===== src/rtl/bsg_link_sched_pkg.sv =====
// Shared types and helpers for the upstream link scheduler.
package bsg_link_sched_pkg;

  typedef enum logic [1:0] {
    ST_INIT  = 2'd0,
    ST_RUN   = 2'd1,
    ST_DRAIN = 2'd2
  } state_e;

  localparam int unsigned DEFAULT_MAX_CREDITS = 16;
  localparam int unsigned DEFAULT_TOKEN_WORTH = 8;

  function automatic int unsigned credit_w(input int unsigned max_credits);
    return $clog2(max_credits + 1);
  endfunction

endpackage


===== src/rtl/bsg_link_rr_arb.sv =====
// Round-robin picker: first asserted request strictly after ptr_i, wrapping.
module bsg_link_rr_arb #(
  parameter int unsigned NUM_REQ = 4,
  parameter int unsigned IDX_W   = $clog2(NUM_REQ)
) (
  input  logic [NUM_REQ-1:0] req_i,
  input  logic [IDX_W-1:0]   ptr_i,
  output logic [NUM_REQ-1:0] grant_o,
  output logic [IDX_W-1:0]   idx_o,
  output logic               v_o
);

  always_comb begin
    int unsigned j;
    j       = 0;
    grant_o = '0;
    idx_o   = '0;
    v_o     = 1'b0;
    for (int unsigned off = 1; off <= NUM_REQ; off++) begin
      j = (32'(ptr_i) + off) % NUM_REQ;
      if (!v_o && req_i[j]) begin
        v_o        = 1'b1;
        grant_o[j] = 1'b1;
        idx_o      = IDX_W'(j);
      end
    end
  end

endmodule


===== src/rtl/bsg_link_upstream_sched.sv =====
// Credit-gated round-robin scheduler for one upstream link channel.
// Optional BSG_LINK_SCHED_STATS_EN adds sent/stall counters.
module bsg_link_upstream_sched
  import bsg_link_sched_pkg::*;
#(
  parameter int unsigned NUM_REQ     = 4,
  parameter int unsigned WIDTH       = 64,
  parameter int unsigned MAX_CREDITS = DEFAULT_MAX_CREDITS,
  parameter int unsigned TOKEN_WORTH = DEFAULT_TOKEN_WORTH,
  parameter int unsigned INIT_CYCLES = 4,
  localparam int unsigned CREDIT_W   = credit_w(MAX_CREDITS)
) (
  input  logic                     clk,
  input  logic                     rst,
  input  logic [NUM_REQ-1:0]       req_v_i,
  input  logic [NUM_REQ*WIDTH-1:0] req_data_i,
  output logic [NUM_REQ-1:0]       req_ready_o,
  output logic                     out_v_o,
  output logic [WIDTH-1:0]         out_data_o,
  input  logic                     out_ready_i,
  input  logic                     token_i,
  input  logic                     flush_i,
  output logic                     drained_o,
  output logic [CREDIT_W-1:0]      credit_o,
`ifdef BSG_LINK_SCHED_STATS_EN
  output logic [31:0]              sent_cnt_o,
  output logic [31:0]              stall_cnt_o,
`endif
  output logic                     err_o
);

  localparam int unsigned IDX_W  = $clog2(NUM_REQ);
  localparam int unsigned SUM_W  = CREDIT_W + 1;
  localparam int unsigned INIT_W = $clog2(INIT_CYCLES + 1);

  state_e                state_q, state_d;
  logic [INIT_W-1:0]     init_cnt_q, init_cnt_d;
  logic [IDX_W-1:0]      rr_ptr_q, rr_ptr_d;
  logic                  out_v_q, out_v_d;
  logic [WIDTH-1:0]      out_data_q, out_data_d;
  logic [CREDIT_W-1:0]   credit_q, credit_d;
  logic                  err_q, err_d;
  logic                  drained_q, drained_d;
  logic [SUM_W-1:0]      credit_sum;

  logic [NUM_REQ-1:0]    arb_grant;
  logic [IDX_W-1:0]      arb_idx;
  logic                  arb_v;
  logic                  grant_en;
  logic                  accept;

  bsg_link_rr_arb #(
    .NUM_REQ (NUM_REQ),
    .IDX_W   (IDX_W)
  ) u_arb (
    .req_i   (req_v_i),
    .ptr_i   (rr_ptr_q),
    .grant_o (arb_grant),
    .idx_o   (arb_idx),
    .v_o     (arb_v)
  );

  // A grant needs RUN, a credit, and room in the output register this cycle.
  assign grant_en    = (state_q == ST_RUN) && (credit_q != '0) && (!out_v_q || out_ready_i);
  assign accept      = grant_en && arb_v;
  assign req_ready_o = grant_en ? arb_grant : '0;

  always_comb begin
    state_d    = state_q;
    init_cnt_d = init_cnt_q;
    rr_ptr_d   = rr_ptr_q;
    out_v_d    = out_v_q;
    out_data_d = out_data_q;
    err_d      = err_q;

    case (state_q)
      ST_INIT: begin
        init_cnt_d = init_cnt_q + INIT_W'(1);
        if (init_cnt_q == INIT_W'(INIT_CYCLES - 1))
          state_d = flush_i ? ST_DRAIN : ST_RUN;
      end
      ST_RUN:   if (flush_i)  state_d = ST_DRAIN;
      ST_DRAIN: if (!flush_i) state_d = ST_RUN;
      default:  state_d = ST_INIT;
    endcase

    if (accept) begin
      out_v_d    = 1'b1;
      out_data_d = req_data_i[32'(arb_idx)*WIDTH +: WIDTH];
      rr_ptr_d   = arb_idx;
    end else if (out_v_q && out_ready_i) begin
      out_v_d    = 1'b0;
      out_data_d = '0;
    end

    // Grant and token net out in one update; overflow saturates and latches err.
    credit_sum = SUM_W'(credit_q) - SUM_W'(accept) + (token_i ? SUM_W'(TOKEN_WORTH) : SUM_W'(0));
    credit_d   = credit_sum[CREDIT_W-1:0];
    if (credit_sum > SUM_W'(MAX_CREDITS)) begin
      credit_d = CREDIT_W'(MAX_CREDITS);
      err_d    = 1'b1;
    end

    drained_d = (state_d == ST_DRAIN) && (credit_d == CREDIT_W'(MAX_CREDITS)) && !out_v_d;
  end

  always_ff @(posedge clk or posedge rst) begin
    if (rst) begin
      state_q    <= ST_INIT;
      init_cnt_q <= '0;
      rr_ptr_q   <= IDX_W'(NUM_REQ - 1);
      out_v_q    <= 1'b0;
      out_data_q <= '0;
      credit_q   <= CREDIT_W'(MAX_CREDITS);
      err_q      <= 1'b0;
      drained_q  <= 1'b0;
    end else begin
      state_q    <= state_d;
      init_cnt_q <= init_cnt_d;
      rr_ptr_q   <= rr_ptr_d;
      out_v_q    <= out_v_d;
      out_data_q <= out_data_d;
      credit_q   <= credit_d;
      err_q      <= err_d;
      drained_q  <= drained_d;
    end
  end

  assign out_v_o    = out_v_q;
  assign out_data_o = out_data_q;
  assign credit_o   = credit_q;
  assign err_o      = err_q;
  assign drained_o  = drained_q;

`ifdef BSG_LINK_SCHED_STATS_EN
  logic [31:0] sent_cnt_q, stall_cnt_q;

  always_ff @(posedge clk or posedge rst) begin
    if (rst) begin
      sent_cnt_q  <= '0;
      stall_cnt_q <= '0;
    end else begin
      if (out_v_q && out_ready_i)
        sent_cnt_q <= sent_cnt_q + 32'd1;
      if ((state_q == ST_RUN) && (|req_v_i) && (credit_q == '0))
        stall_cnt_q <= stall_cnt_q + 32'd1;
    end
  end

  assign sent_cnt_o  = sent_cnt_q;
  assign stall_cnt_o = stall_cnt_q;
`endif

endmodule


===== config.mk =====
export PLATFORM = ihp-sg13g2
export DESIGN_NAME = bsg_link_upstream_sched
export DESIGN_NICKNAME = d
export VERILOG_FILES = /design/src/rtl/bsg_link_sched_pkg.sv /design/src/rtl/bsg_link_rr_arb.sv /design/src/rtl/bsg_link_upstream_sched.sv
export SDC_FILE = /design/constraint.sdc
export NUM_CORES = 1
export LEC_CHECK = 0
export ABC_AREA = 1
export BUFFER_PORTS_ARGS = -buffer_cell sg13g2_buf_2
export CAP_MARGIN = 30
export CORE_UTILIZATION = 30
export CTS_BUF_LIST = sg13g2_buf_2 sg13g2_buf_4 sg13g2_buf_8
export DETAILED_ROUTE_END_ITERATION = 6
export GPL_TIMING_DRIVEN = 0
export PLACE_DENSITY_LB_ADDON = 0.08
export SETUP_SLACK_MARGIN = 0.3
export SYNTH_ARGS = -nofsm -noshare
export SYNTH_HDL_FRONTEND = slang
export SYNTH_HIERARCHICAL = 1
export SYNTH_SLANG_ARGS = --single-unit
export TNS_END_PERCENT = 20

===== constraint.sdc =====
create_clock -name clk -period 6.5 [get_ports clk]
set_input_delay 1.625 -clock clk [delete_from_list [all_inputs] [get_ports clk]]
set_output_delay 1.625 -clock clk [all_outputs]
set_load 0.05 [all_outputs]

; Word level (Yosys, flattened, before mapping)
; Cells that the tools add are included.
; W data, S select, Z words.
[word_totals]
regBits = 79
latch_bits = 0
ram_bits = 0
romBits = 0
wordCells = 95
n_memories = 0
[op_classes]
n_addsub = 7
multipliers = 0
div = 0
order_cmp = 9
eq_ne = 5
n_shift = 1
mux = 40
bitwise = 3
n_reduce_logical = 22
[op_table]
columns = cell, n
row1 = $shiftx A256 B9 Y64, 1
row2 = $mux W64, 2
row3 = $mux W4, 6
row4 = $mux W2, 8
row5 = $mux W1, 14
row6 = $logic_and A1 B1 Y1, 13
row7 = $lt A2 B3 Y1 const B, 4
row8 = $or A4 B4 Y4, 3
row9 = $bmux W1 S2, 4
row10 = $demux W1 S2, 4
row11 = $ge A2 B1 Y1 const B, 4
row12 = $add A6 B4 Y6, 1
row13 = $gt A6 B5 Y1 const B, 1
row14 = $pmux W2 S3, 1
row15 = $sub A5 B1 Y6, 1
row16 = $eq A5 B5 Y1 const B, 1
row17 = $logic_not A1 Y1, 5
row18 = $mux W5, 1
row19 = $reduce_bool A5 Y1, 1
row20 = $add A2 B1 Y2 const B, 2
row21 = $add A2 B2 Y2 const B, 2
row22 = $eq A2 B2 Y1 const B, 2
row23 = $add A3 B1 Y3 const B, 1
row24 = $eq A3 B2 Y1 const B, 1
row25 = 4 further kinds, 4

; Depth between registers and ports, before layout
; Gate-level depths: netlist (run 1).
[logic_depth]
ltp_word = 21
depth_mapped = 19
depth_no_buf = 16

; Cells and area by module
; The synthesis (run 1) kept the hierarchy.
[modules_own_cells]
columns = module, instances, cells_each, area_per_inst_um2
row1 = bsg_link_upstream_sched, 1, 725, 9481.4
row2 = bsg_link_rr_arb, 1, 77, 705.8

; Least setup slack after synthesis (run 1)
; Ideal clock, no wire load.
[synth_timing]
path_type = input -> output
start = in req_v_i[1]
end = out req_ready_o[2]
t_arrival_ns = 2.464
required_time_ns = 4.875
setup_slack_ns = 2.411
stages = 9
n_path_buf = 0
path_cell_list = inv_1 -> nor2_2 -> nor2_2 -> nand2_2 -> nand3_1 -> nor3_1 -> nor2b_1 -> nand2_1 -> nor2b_1
[synth_between]
elab_chain_len = 13
[synth_rtl]
columns = item, line_no
row1 = from (decl), bsg_link_upstream_sched.sv:15  ; input logic [NUM_REQ-1:0] req_v_i,
row2 = $bmux W1 S2, bsg_link_rr_arb.sv:21  ; if (!v_o && req_i[j]) begin
row3 = $mux W1 (implied by the code), bsg_link_rr_arb.sv:21
row4 = $mux W1, bsg_link_rr_arb.sv:21
row5 = $logic_not A1 Y1, bsg_link_rr_arb.sv:21
row6 = $logic_and A1 B1 Y1, bsg_link_rr_arb.sv:21
row7 = $mux W1, bsg_link_rr_arb.sv:21
row8 = $logic_not A1 Y1, bsg_link_rr_arb.sv:21
row9 = $logic_and A1 B1 Y1, bsg_link_rr_arb.sv:21
row10 = $mux W1, bsg_link_rr_arb.sv:21
row11 = $logic_not A1 Y1, bsg_link_rr_arb.sv:21
row12 = $logic_and A1 B1 Y1, bsg_link_rr_arb.sv:21
row13 = $mux W4 *, bsg_link_rr_arb.sv:21
row14 = net arb_grant[2], bsg_link_upstream_sched.sv:46  ; logic [NUM_REQ-1:0] arb_grant;
row15 = $mux W4 *, bsg_link_upstream_sched.sv:66  ; assign req_ready_o = grant_en ? arb_grant : '0;
row16 = to (decl), bsg_link_upstream_sched.sv:17  ; output logic [NUM_REQ-1:0] req_ready_o,
; Mark *: on every way through the listed nets, which the timed path passes. The rest lies on a longest branch. The select of a mux whose other input is x is not followed.

; Final worst setup path (run 1)
[layout_timing]
start = in req_v_i[1]
end = out req_ready_o[3]
; Same word-level chain as after synthesis.

==> results.cfg, run 1 <==
[logic_synthesis]
yosysWarnings = 4
ys.flop_type = dfrbpq_1
yosys-top-cells-area = dfrbpq_1 (38%), nand2_1 (16%), a21oi_1 (12%), a22oi_1 (6.9%), o21ai_1 (6.0%)
syn_area_per_cell_um2 = 12.7
synth_cell_types = 28
synthCells = 802
ys_seq_area_share_pct = 38.0
syn-num-nets = 1067
synth_seq_cells = 79
synth_top_area_share_pct = 38.0
netlist_area_um2 = 10200
yosys.area.top_type = dfrbpq_1

[sta]
fmax_mhz = 237
period_needed_ns = 4.21
tightestPinTransition_ns = 0.566
grt_setup_unrepaired = false
relSlewSlack_pct = 77.4
period_share_pct = 64.8
finalHoldViolCount = 0
drv_fanout = 1
finalSetupViolCount = 0
fin_setup_tns_ns = 0
fin_skew_ns = 0.00440
drv_slew = 0

[clock_tree]
cts_sinks = 79
cts_root_buffer = buf_8
cts.clk_slew.worst_paths_ns = 0.03
clk_path_buf_depth = 2
cts_setup_buffers = 0
worstSkewPairLatency_ns = 0.23
cts_tree = done
cts_buffers = 17
cts-resized-gates = 0
cts_max_level = 4
cts_hold_buffers = 0

[worst_setup_path]
critPathSlowestCell = nand3_1
cp.arrival_ns = 2.59
cp_num_buf_inv = 3
crit_fanout = 4
critPathTopFamily = simple AND/OR/NAND/NOR gates
critical-path-max-stage-delay_ns = 0.17
critical_path_class = input port to output port
cp_common_cell = nor2_2
required_ns = 4.88
startpoint_type = input port
cp-end-kind = output port
cp_cell_sequence = buf_2 -> inv_1 -> nor2_2 -> nor2_2 -> nand2_2 -> nand3_1 -> nor2_2 -> nand2_1 -> nand3_1 -> nor2b_1 -> buf_2

[flow_run]
maxCapViolCount = 0

[die]
core_area_um2 = 33400
pin_count = 341
nWellTaps = 0
chipHeight_um = 219
rows = 48
floorplan.initialDensity_pct = 30.5
design.die.area_um2 = 48100
die_w_um = 219

[detailed_routing]
vias = 6957
routed_wl_mm = 38.4
drt-vias-per-instance = 5.65
drc = 0
wl_per_cell_um = 31.2
ant_nets = 0
drt_first_pass_iters = 5
drtIter0Drc = 339

[run_status]
outcome = complete, but fails checks
violations = max-fanout violations

[global_route]
grt_max_degree = 17
track_usage_pct = 10.5
grt_pass1_vias = 7252
antenna_found_initial = 0
grt_pass1_wl_mm = 54.7
grt-ovfl-total = 0

[final_layout]
area_growth_pct = 39.4
n_antenna_cell = 0
drive_gt1_share_pct = 33.8
fin_nets = 1498

[placed_design]
place_congestion = 0.627
hpwl_mm = 32.8
io_buffers = 340

[min_path]
hp-class = register to register
-- cell usage in the layout, fill, tap and decap left out --
| cell | n |
|---|---|
| nand4_1 | 2 |
| a22oi_1 | 65 |
| inv_2 | 7 |
| nor2b_1 | 10 |
| nand3_1 | 10 |
| buf_8 | 20 |
| inv_1 | 82 |
| nor2_2 | 11 |
| nand3b_1 | 1 |
| nand2b_2 | 1 |
| xor2_1 | 3 |
| buf_16 | 8 |
| xnor2_1 | 3 |
| nor2_1 | 12 |
| o21ai_1 | 67 |
| buf_1 | 109 |
| nand2b_1 | 2 |
| and2_1 | 2 |
| nand2_1 | 227 |
| buf_2 | 352 |
| a21oi_1 | 135 |
| a21o_2 | 1 |
| dfrbpq_1 | 79 |
| nor3_2 | 1 |
| buf_4 | 1 |
| nor3_1 | 7 |
| nand2_2 | 13 |
| inv_8 | 1 |
-- flip-flops by register name, summed over array words and instances (netlist names) --
register	cells
credit_o	5
drained_o	1
err_o	1
init_cnt_q	3
out_data_o	64
out_v_o	1
rr_ptr_q	2
state_q	2
-- cells in the mapped netlist, types with 11 or more instances --
cell	count
nand2_1	227
nor2_1	12
a21oi_1	135
buf_2	12
o21ai_1	67
a22oi_1	65
nand2_2	13
buf_1	37
dfrbpq_1	79
inv_1	81
nor2_2	11
-- final cells by class --
class	instances	area, um2
inverters	89	510
flip-flops and latches	79	3870
plain buffers	61	826
clock buffers	17	401
repair buffers	412	3610
clock inverters	1	5.44
multi-input cells	573	4980
fillers	2261	19200
-- through the flow --
step	util [%]	worst slack [ns]	hold WS, ns	std cells	instance area, um2
after floorplan	-	2.41	0.258	802	10200
after global placement	39.8	2.29	0.274	1142	13300
after detailed placement	41.4	2.29	0.274	1214	13800
after CTS	42.6	2.29	0.285	1232	14200
after global routing	42.6	2.15	0.300	1232	14200
final	42.6	2.29	0.278	1232	14200
-- worst paths after layout --
kind                          startpoint             end  slack, ns  depth (start not counted)
max                           req_v_i[1]  req_ready_o[3]       2.29                         11
min                        init_cnt_q[2]   init_cnt_q[2]       0.28                          1
max reg2reg                  rr_ptr_q[0]  out_data_o[22]       3.95                         19
min reg2reg                init_cnt_q[2]   init_cnt_q[2]       0.28                          1
max in group asynchronous            rst   out_data_o[1]       4.04                          6
min in group asynchronous            rst  out_data_o[63]       1.90                          4
-- cells by family after synthesis --
kind of cell	share of synthesized area (%)
compound gates	25.1
buf+inv	13.1
xor+xnor	0.855
flops	38.0
simple gates	23.0
-- per-layer routing --
metal / track usage [%] / wire, um / vias to the layer above
Metal5: 0 / 0 / -
Metal4: 0.238 / 1550 / 0
Metal3: 17.0 / 17300 / 203
Metal2: 25.5 / 19600 / 3190
Metal1: - / - / 3564
Power of run 1 is left out: the tool's default activity adds up to more than one toggle a clock period on the data nets, which glitch-free logic cannot reach.
==> inputs of run 2 (changes only) <==
--- a/config.mk
+++ b/config.mk
@@ -5,7 +5,7 @@
 export SDC_FILE = /design/constraint.sdc
 export NUM_CORES = 1
 export LEC_CHECK = 0
-export ABC_AREA = 1
+export ABC_AREA = 0
 export BUFFER_PORTS_ARGS = -buffer_cell sg13g2_buf_2
 export CAP_MARGIN = 30
 export CORE_UTILIZATION = 30
==> constraint.sdc (replaced) <==
create_clock -name clk -period 3.5 [get_ports clk]
set_input_delay 0.875 -clock clk [delete_from_list [all_inputs] [get_ports clk]]
set_output_delay 0.875 -clock clk [all_outputs]
set_load 0.05 [all_outputs]
==> run 2 against run 1 <==
Register-to-register slack worse by 2.8 ns. Flip-flop and latch count stayed put. The run still ends with max-fanout violations unresolved. Sequential share of layout area is 2.2 points higher. Synthesized area is 8.4% lower.
==> results.cfg, run 2 <==
[clock_tree]
cts-resized-gates = 0
cts_tree = done
cts_setup_buffers = 0
worstSkewPairLatency_ns = 0.23
cts_root_buffer = buf_8
cts_max_level = 4
cts_hold_buffers = 0
cts.clk_slew.worst_paths_ns = 0.03
cts_sinks = 79
cts_buffers = 17
clk_path_buf_depth = 2

[sta]
period_share_pct = 77.9
finalHoldViolCount = 0
fmax_mhz = 367
relSlewSlack_pct = 77.3
finalSetupViolCount = 0
fin_setup_tns_ns = 0
drv_fanout = 1
drv_slew = 0
setup_slack_ns = 0.775
period_needed_ns = 2.72
fin_skew_ns = 0.00196
grt_setup_unrepaired = false
fin_hold_ws_ns = 0.284
tightestPinTransition_ns = 0.569

[worst_setup_path]
cp_common_cell = buf_1
ff2ff_setup_slack_ns = 1.11
critPathSlowestCell = buf_1
r2r_start = rr_ptr_q[1]
cp.arrival_ns = 2.84
cp-end-kind = register
crit_fanout = 8
critical_path_class = input port to register
critical-path-max-stage-delay_ns = 0.34
required_ns = 3.62
r2r-end = out_data_o[44]
reg2reg_depth = 14
startpoint_type = input port
cp_cell_sequence = buf_2 -> nor2b_1 -> a22oi_1 -> o21ai_1 -> buf_1 -> buf_8 -> buf_1 -> buf_2 -> buf_1 -> mux4_1 -> and2_1 -> a21o_1

[logic_synthesis]
ys.flop_type = dfrbpq_1
synth_common_cells = dfrbpq_1 (79), and2_1 (70), a21o_1 (64), mux4_1 (64), nand2_1 (15)
yosysWarnings = 4
syn-num-nets = 673
synth_top_area_share_pct = 41.5
post-synth-top-count-cell = dfrbpq_1
synth_compound_area_share_pct = 12.0
syn_area_per_cell_um2 = 22.9
yosys-top-cells-area = dfrbpq_1 (41%), mux4_1 (26%), a21o_1 (8.7%), and2_1 (6.8%), buf_16 (3.4%)
synthMuxAreaShare_pct = 26.3
synth_comb_area_leader = multiplexers
ys_seq_area_share_pct = 41.5
synthCells = 408
synth-xor-area-share_pct = 0.777
synth_seq_cells = 79
synth_cell_types = 30
yosys.area.top_type = dfrbpq_1
synth-simple-area-share_pct = 11.6
netlist_area_um2 = 9340

[detailed_routing]
drt-vias-per-instance = 5.80
drtIter0Drc = 243
drt-metal2-wl_mm = 15.8
routed_wl_mm = 29.0
drt_first_pass_iters = 4
drc = 0
ant_nets = 0
wl_per_cell_um = 35.9
wl_metal3_mm = 12.8
vias = 4690
dr_wl_metal4_um = 352

[global_route]
track_usage_pct = 8.50
antenna_found_initial = 0
grt_pass1_wl_mm = 41.5
grt_pass1_vias = 5336
grt_max_degree = 17
grt-ovfl-total = 0

[pwr]
peakVddDrop_uv = 4610
powerDensity_nw_per_um2 = 390
p_leak_nw = 1180

[min_path]
whs_path_depth = 2
min-delay-start = rr_ptr_q[1]
holdPathEnd = rr_ptr_q[1]
hp-class = register to register

[die]
design.die.area_um2 = 44700
rows = 46
die_w_um = 211
chipHeight_um = 211
pin_count = 341
nWellTaps = 0
core_area_um2 = 30500
floorplan.initialDensity_pct = 30.6

[placed_design]
io_buffers = 340
hpwl_mm = 25.1
place_congestion = 0.646
post-place-ws_ns = 0.496

[final_layout]
final_cell_mix = buf_2 (347), dfrbpq_1 (79), and2_1 (70), mux4_1 (64), a21o_1 (64)
drive_gt1_share_pct = 48.0
area_growth_pct = 40.7
n_antenna_cell = 0
largest_reg_flops = 64
final_common_cell = buf_2
fill_cells = 1876
fin_nets = 1074

[flow_run]
maxCapViolCount = 0

[run_status]
outcome = complete, but fails checks
violations = max-fanout violations
-- run 2: power by group --
part	total, W	switching (W)	internal, W
sequential	0.00184	0.000118	0.00172
clock	0.000594	0.000239	0.000354
combinational	0.00269	0.00131	0.00138
-- run 2: worst max-delay path by stage --
stage / from / end / slack (ns) / cells past startpoint
after CTS: req_v_i[1] / out_data_o[9] / 0.74 / 12
after detailed placement: req_v_i[1] / out_data_o[9] / 0.50 / 12
after global placement: rst / out_v_o / 0.36 / 2
final: req_v_i[1] / out_data_o[44] / 0.78 / 12
after floorplan: rst / credit_o[0] / 1.05 / 1
after global routing: req_v_i[1] / out_data_o[48] / 0.63 / 12
-- run 2: cell families after synthesis --
group / after synthesis
XOR/XNOR: 5
flip-flops: 79
AND/OR/NAND/NOR: 119
buffers and inverters: 45
AO/OA/AOI/OAI: 95
multiplexers: 65
-- run 2: area by class of cell --
cell class,count,area (um2),area share (%)
multi-input cells,284,4740,36.1
plain buffers,32,659,5.02
flip-flops and latches,79,3870,29.5
repair buffers,382,3390,25.8
inverters,13,70.8,0.539
clock buffers,17,401,3.05
clock inverters,1,5.44,0.0415
-- run 2: critical path, delay by kind of cell --
kind | cells | cell delay, ns
and+or+nand+nor | 2 | 0.23
AOI/OAI and AO/OA | 3 | 0.25
muxes | 1 | 0.34
buffers and inverters | 6 | 1.15
-- run 2: metrics by stage --
step	power (W)	instance area (um2)	util, %	instances
after detailed placement	0.00459	12700	41.7	790
final	0.00512	13100	43.0	808
after global routing	0.00538	13100	43.0	808
after CTS	0.00519	13100	43.0	808
after global placement	0.00445	12400	40.7	748
after floorplan	0.00383	9340	-	408
-- run 2: routing by layer --
layer,global-route usage [%],vias up,part of all wire [%]
Metal5,0,-,0
Metal4,0,0,1.2
Metal3,13.6,58,44
Metal2,21.2,2181,55
Metal1,-,2451,-
(Power assumes the default switching activity.)
==> inputs of run 3 (changes only) <==
==> constraint.sdc (replaced) <==
create_clock -name clk -period 2.7 [get_ports clk]
set_input_delay 0.675 -clock clk [delete_from_list [all_inputs] [get_ports clk]]
set_output_delay 0.675 -clock clk [all_outputs]
set_load 0.05 [all_outputs]
==> run 3 against run 2 <==
The flow still finishes with violations (max-fanout violations). Global-route usage is the same. Clock power grew 29%. Critical path depth is the same. Final cell count is the same. Register-to-register slack lost 0.64 ns. Worst setup slack lost 0.44 ns. Combinational power grew 29%. Core utilization is essentially flat. Sequential power grew 29%. Largest cell class unchanged. Largest power group unchanged. Highest routed layer unchanged.
==> results.cfg, run 3 (same netlist as run 2, synthesis figures left out) <==
[run_status]
outcome = complete, but fails checks
violations = max-fanout violations

[die]
die_w_um = 211
nWellTaps = 0
design.die.area_um2 = 44700
pin_count = 341
floorplan.initialDensity_pct = 30.6
chipHeight_um = 211
core_area_um2 = 30500
rows = 46

[detailed_routing]
routed_wl_mm = 29.1
drt-vias-per-instance = 5.79
ant_nets = 0
wl_metal3_mm = 12.8
drtIter0Drc = 231
wl_per_cell_um = 36.0
dr_wl_metal4_um = 344
vias = 4682
drt-metal2-wl_mm = 15.9
drc = 0
drt_first_pass_iters = 4

[final_layout]
area_growth_pct = 40.8
instances_no_fill = 808
final_common_cell = buf_2
drive_gt1_share_pct = 48.6
final_cell_mix = buf_2 (352), dfrbpq_1 (79), and2_1 (70), mux4_1 (64), a21o_1 (64)
fin_nets = 1074
largest_reg_flops = 64
n_antenna_cell = 0
fill_cells = 1875

[pwr]
p_leak_nw = 1180
powerDensity_nw_per_um2 = 504
total_power_w = 0.00663
peakVddDrop_uv = 3960

[clock_tree]
cts_tree = done
cts_buffers = 17
clk_path_buf_depth = 2
cts_max_level = 4
cts_sinks = 79
cts_setup_buffers = 0
cts.clk_slew.worst_paths_ns = 0.03
cts_root_buffer = buf_8
worstSkewPairLatency_ns = 0.23

[worst_setup_path]
ff2ff_setup_slack_ns = 0.47
r2r-end = out_data_o[36]
critPathSlowestCell = buf_1
required_ns = 2.82
startpoint_type = input port
critPathTopFamily = buffers and inverters
critical-path-max-stage-delay_ns = 0.34
crit_fanout = 8
reg2reg_depth = 14
r2r_start = rr_ptr_q[1]
critical_path_class = input port to register
cp-end-kind = register
cp_num_buf_inv = 6
cp_common_cell = buf_2
cp_cell_sequence = buf_2 -> nor2b_1 -> a22oi_1 -> o21ai_1 -> buf_1 -> buf_8 -> buf_2 -> buf_2 -> buf_1 -> mux4_1 -> and2_1 -> a21o_1
cp.arrival_ns = 2.48

[sta]
fin_skew_ns = 0.00196
period_needed_ns = 2.36
finalHoldViolCount = 0
fmax_mhz = 423
relSlewSlack_pct = 84.4
period_share_pct = 87.6
finalSetupViolCount = 0
drv_fanout = 1
tightestPinTransition_ns = 0.392
grt_setup_unrepaired = true
drv_slew = 0

[global_route]
grt_pass1_wl_mm = 41.5
grt-ovfl-total = 0
grt_max_degree = 17
track_usage_pct = 8.50
grt_pass1_vias = 5336
antenna_found_initial = 0

[min_path]
whs_path_depth = 2
holdPathEnd = rr_ptr_q[1]
min-delay-start = rr_ptr_q[1]
hp-class = register to register

[placed_design]
dpl.cell_count = 790
io_buffers = 340
place_congestion = 0.646
hpwl_mm = 25.1

[flow_run]
maxCapViolCount = 0
[run 3: changes by cell type in the layout (fill, tap and decap cells not counted)]
| cell | change |
|---|---|
| buf_1 | -5 |
| buf_2 | +5 |
[run 3: power by group]
part / internal [W] / switching [W]
Clock: 0.000459 / 0.000310
Combinational: 0.00178 / 0.00170
Sequential: 0.00223 / 0.000153
[run 3: final cells by class]
type,count,area [um2],area share [%]
timing repair buffer,382,3400,25.9
clock inverter,1,5.44,0.0414
multi-input combinational,284,4740,36.0
buffer,32,659,5.01
inverter,13,70.8,0.539
clock buffer,17,401,3.05
sequential,79,3870,29.5
[run 3: how the worst max path moves through the flow]
stage / from / end / depth (start not counted)
after floorplan: rst / credit_o[0] / 1
after global placement: rst / out_v_o / 2
after detailed placement: req_v_i[1] / out_data_o[9] / 12
after CTS: req_v_i[1] / out_data_o[9] / 12
after global routing: req_v_i[1] / out_data_o[9] / 12
final: req_v_i[1] / out_data_o[36] / 12
[run 3: timing repair]
action / 4_1_cts / 5_1_grt
hold buffers: 0 / 0
resized for setup: 2 / 3
gates cloned: 0 / 0
pin swaps: 0 / 0
endpoints found under the setup margin: 40 / 54
[run 3: per-stage QoR]
step	area, um2	hold WS (ns)	util (%)	TNS [ns]	setup WS [ns]
floorplan	9340	0.258	-	0	0.446
global placement	12400	0.268	40.7	-16.15	-0.239
detailed placement	12700	0.280	41.7	-3.27	-0.104
CTS	13100	0.289	43.0	0	0.315
global route	13100	0.302	43.0	0	0.216
finish	13100	0.284	43.0	0	0.335
[run 3: worst reg2reg max path, stage delays in order, from the launching register on]
cell      delay [ns]
dfrbpq_1        0.18
inv_1           0.08
buf_8           0.09
buf_1           0.13
nand2_1         0.06
a21oi_1         0.07
o21ai_1         0.09
buf_1           0.11
buf_8           0.10
buf_2           0.19
buf_2           0.17
buf_1           0.34
mux4_1          0.33
and2_1          0.08
a21o_1          0.10
[run 3: metal layers]
| metal | up-vias | GRT usage [%] | part of all wire, % |
|---|---|---|---|
| Metal5 | - | 0 | 0 |
| Metal4 | 0 | 0 | 1.2 |
| Metal3 | 57 | 13.6 | 44 |
| Metal2 | 2177 | 21.2 | 55 |
| Metal1 | 2448 | - | - |
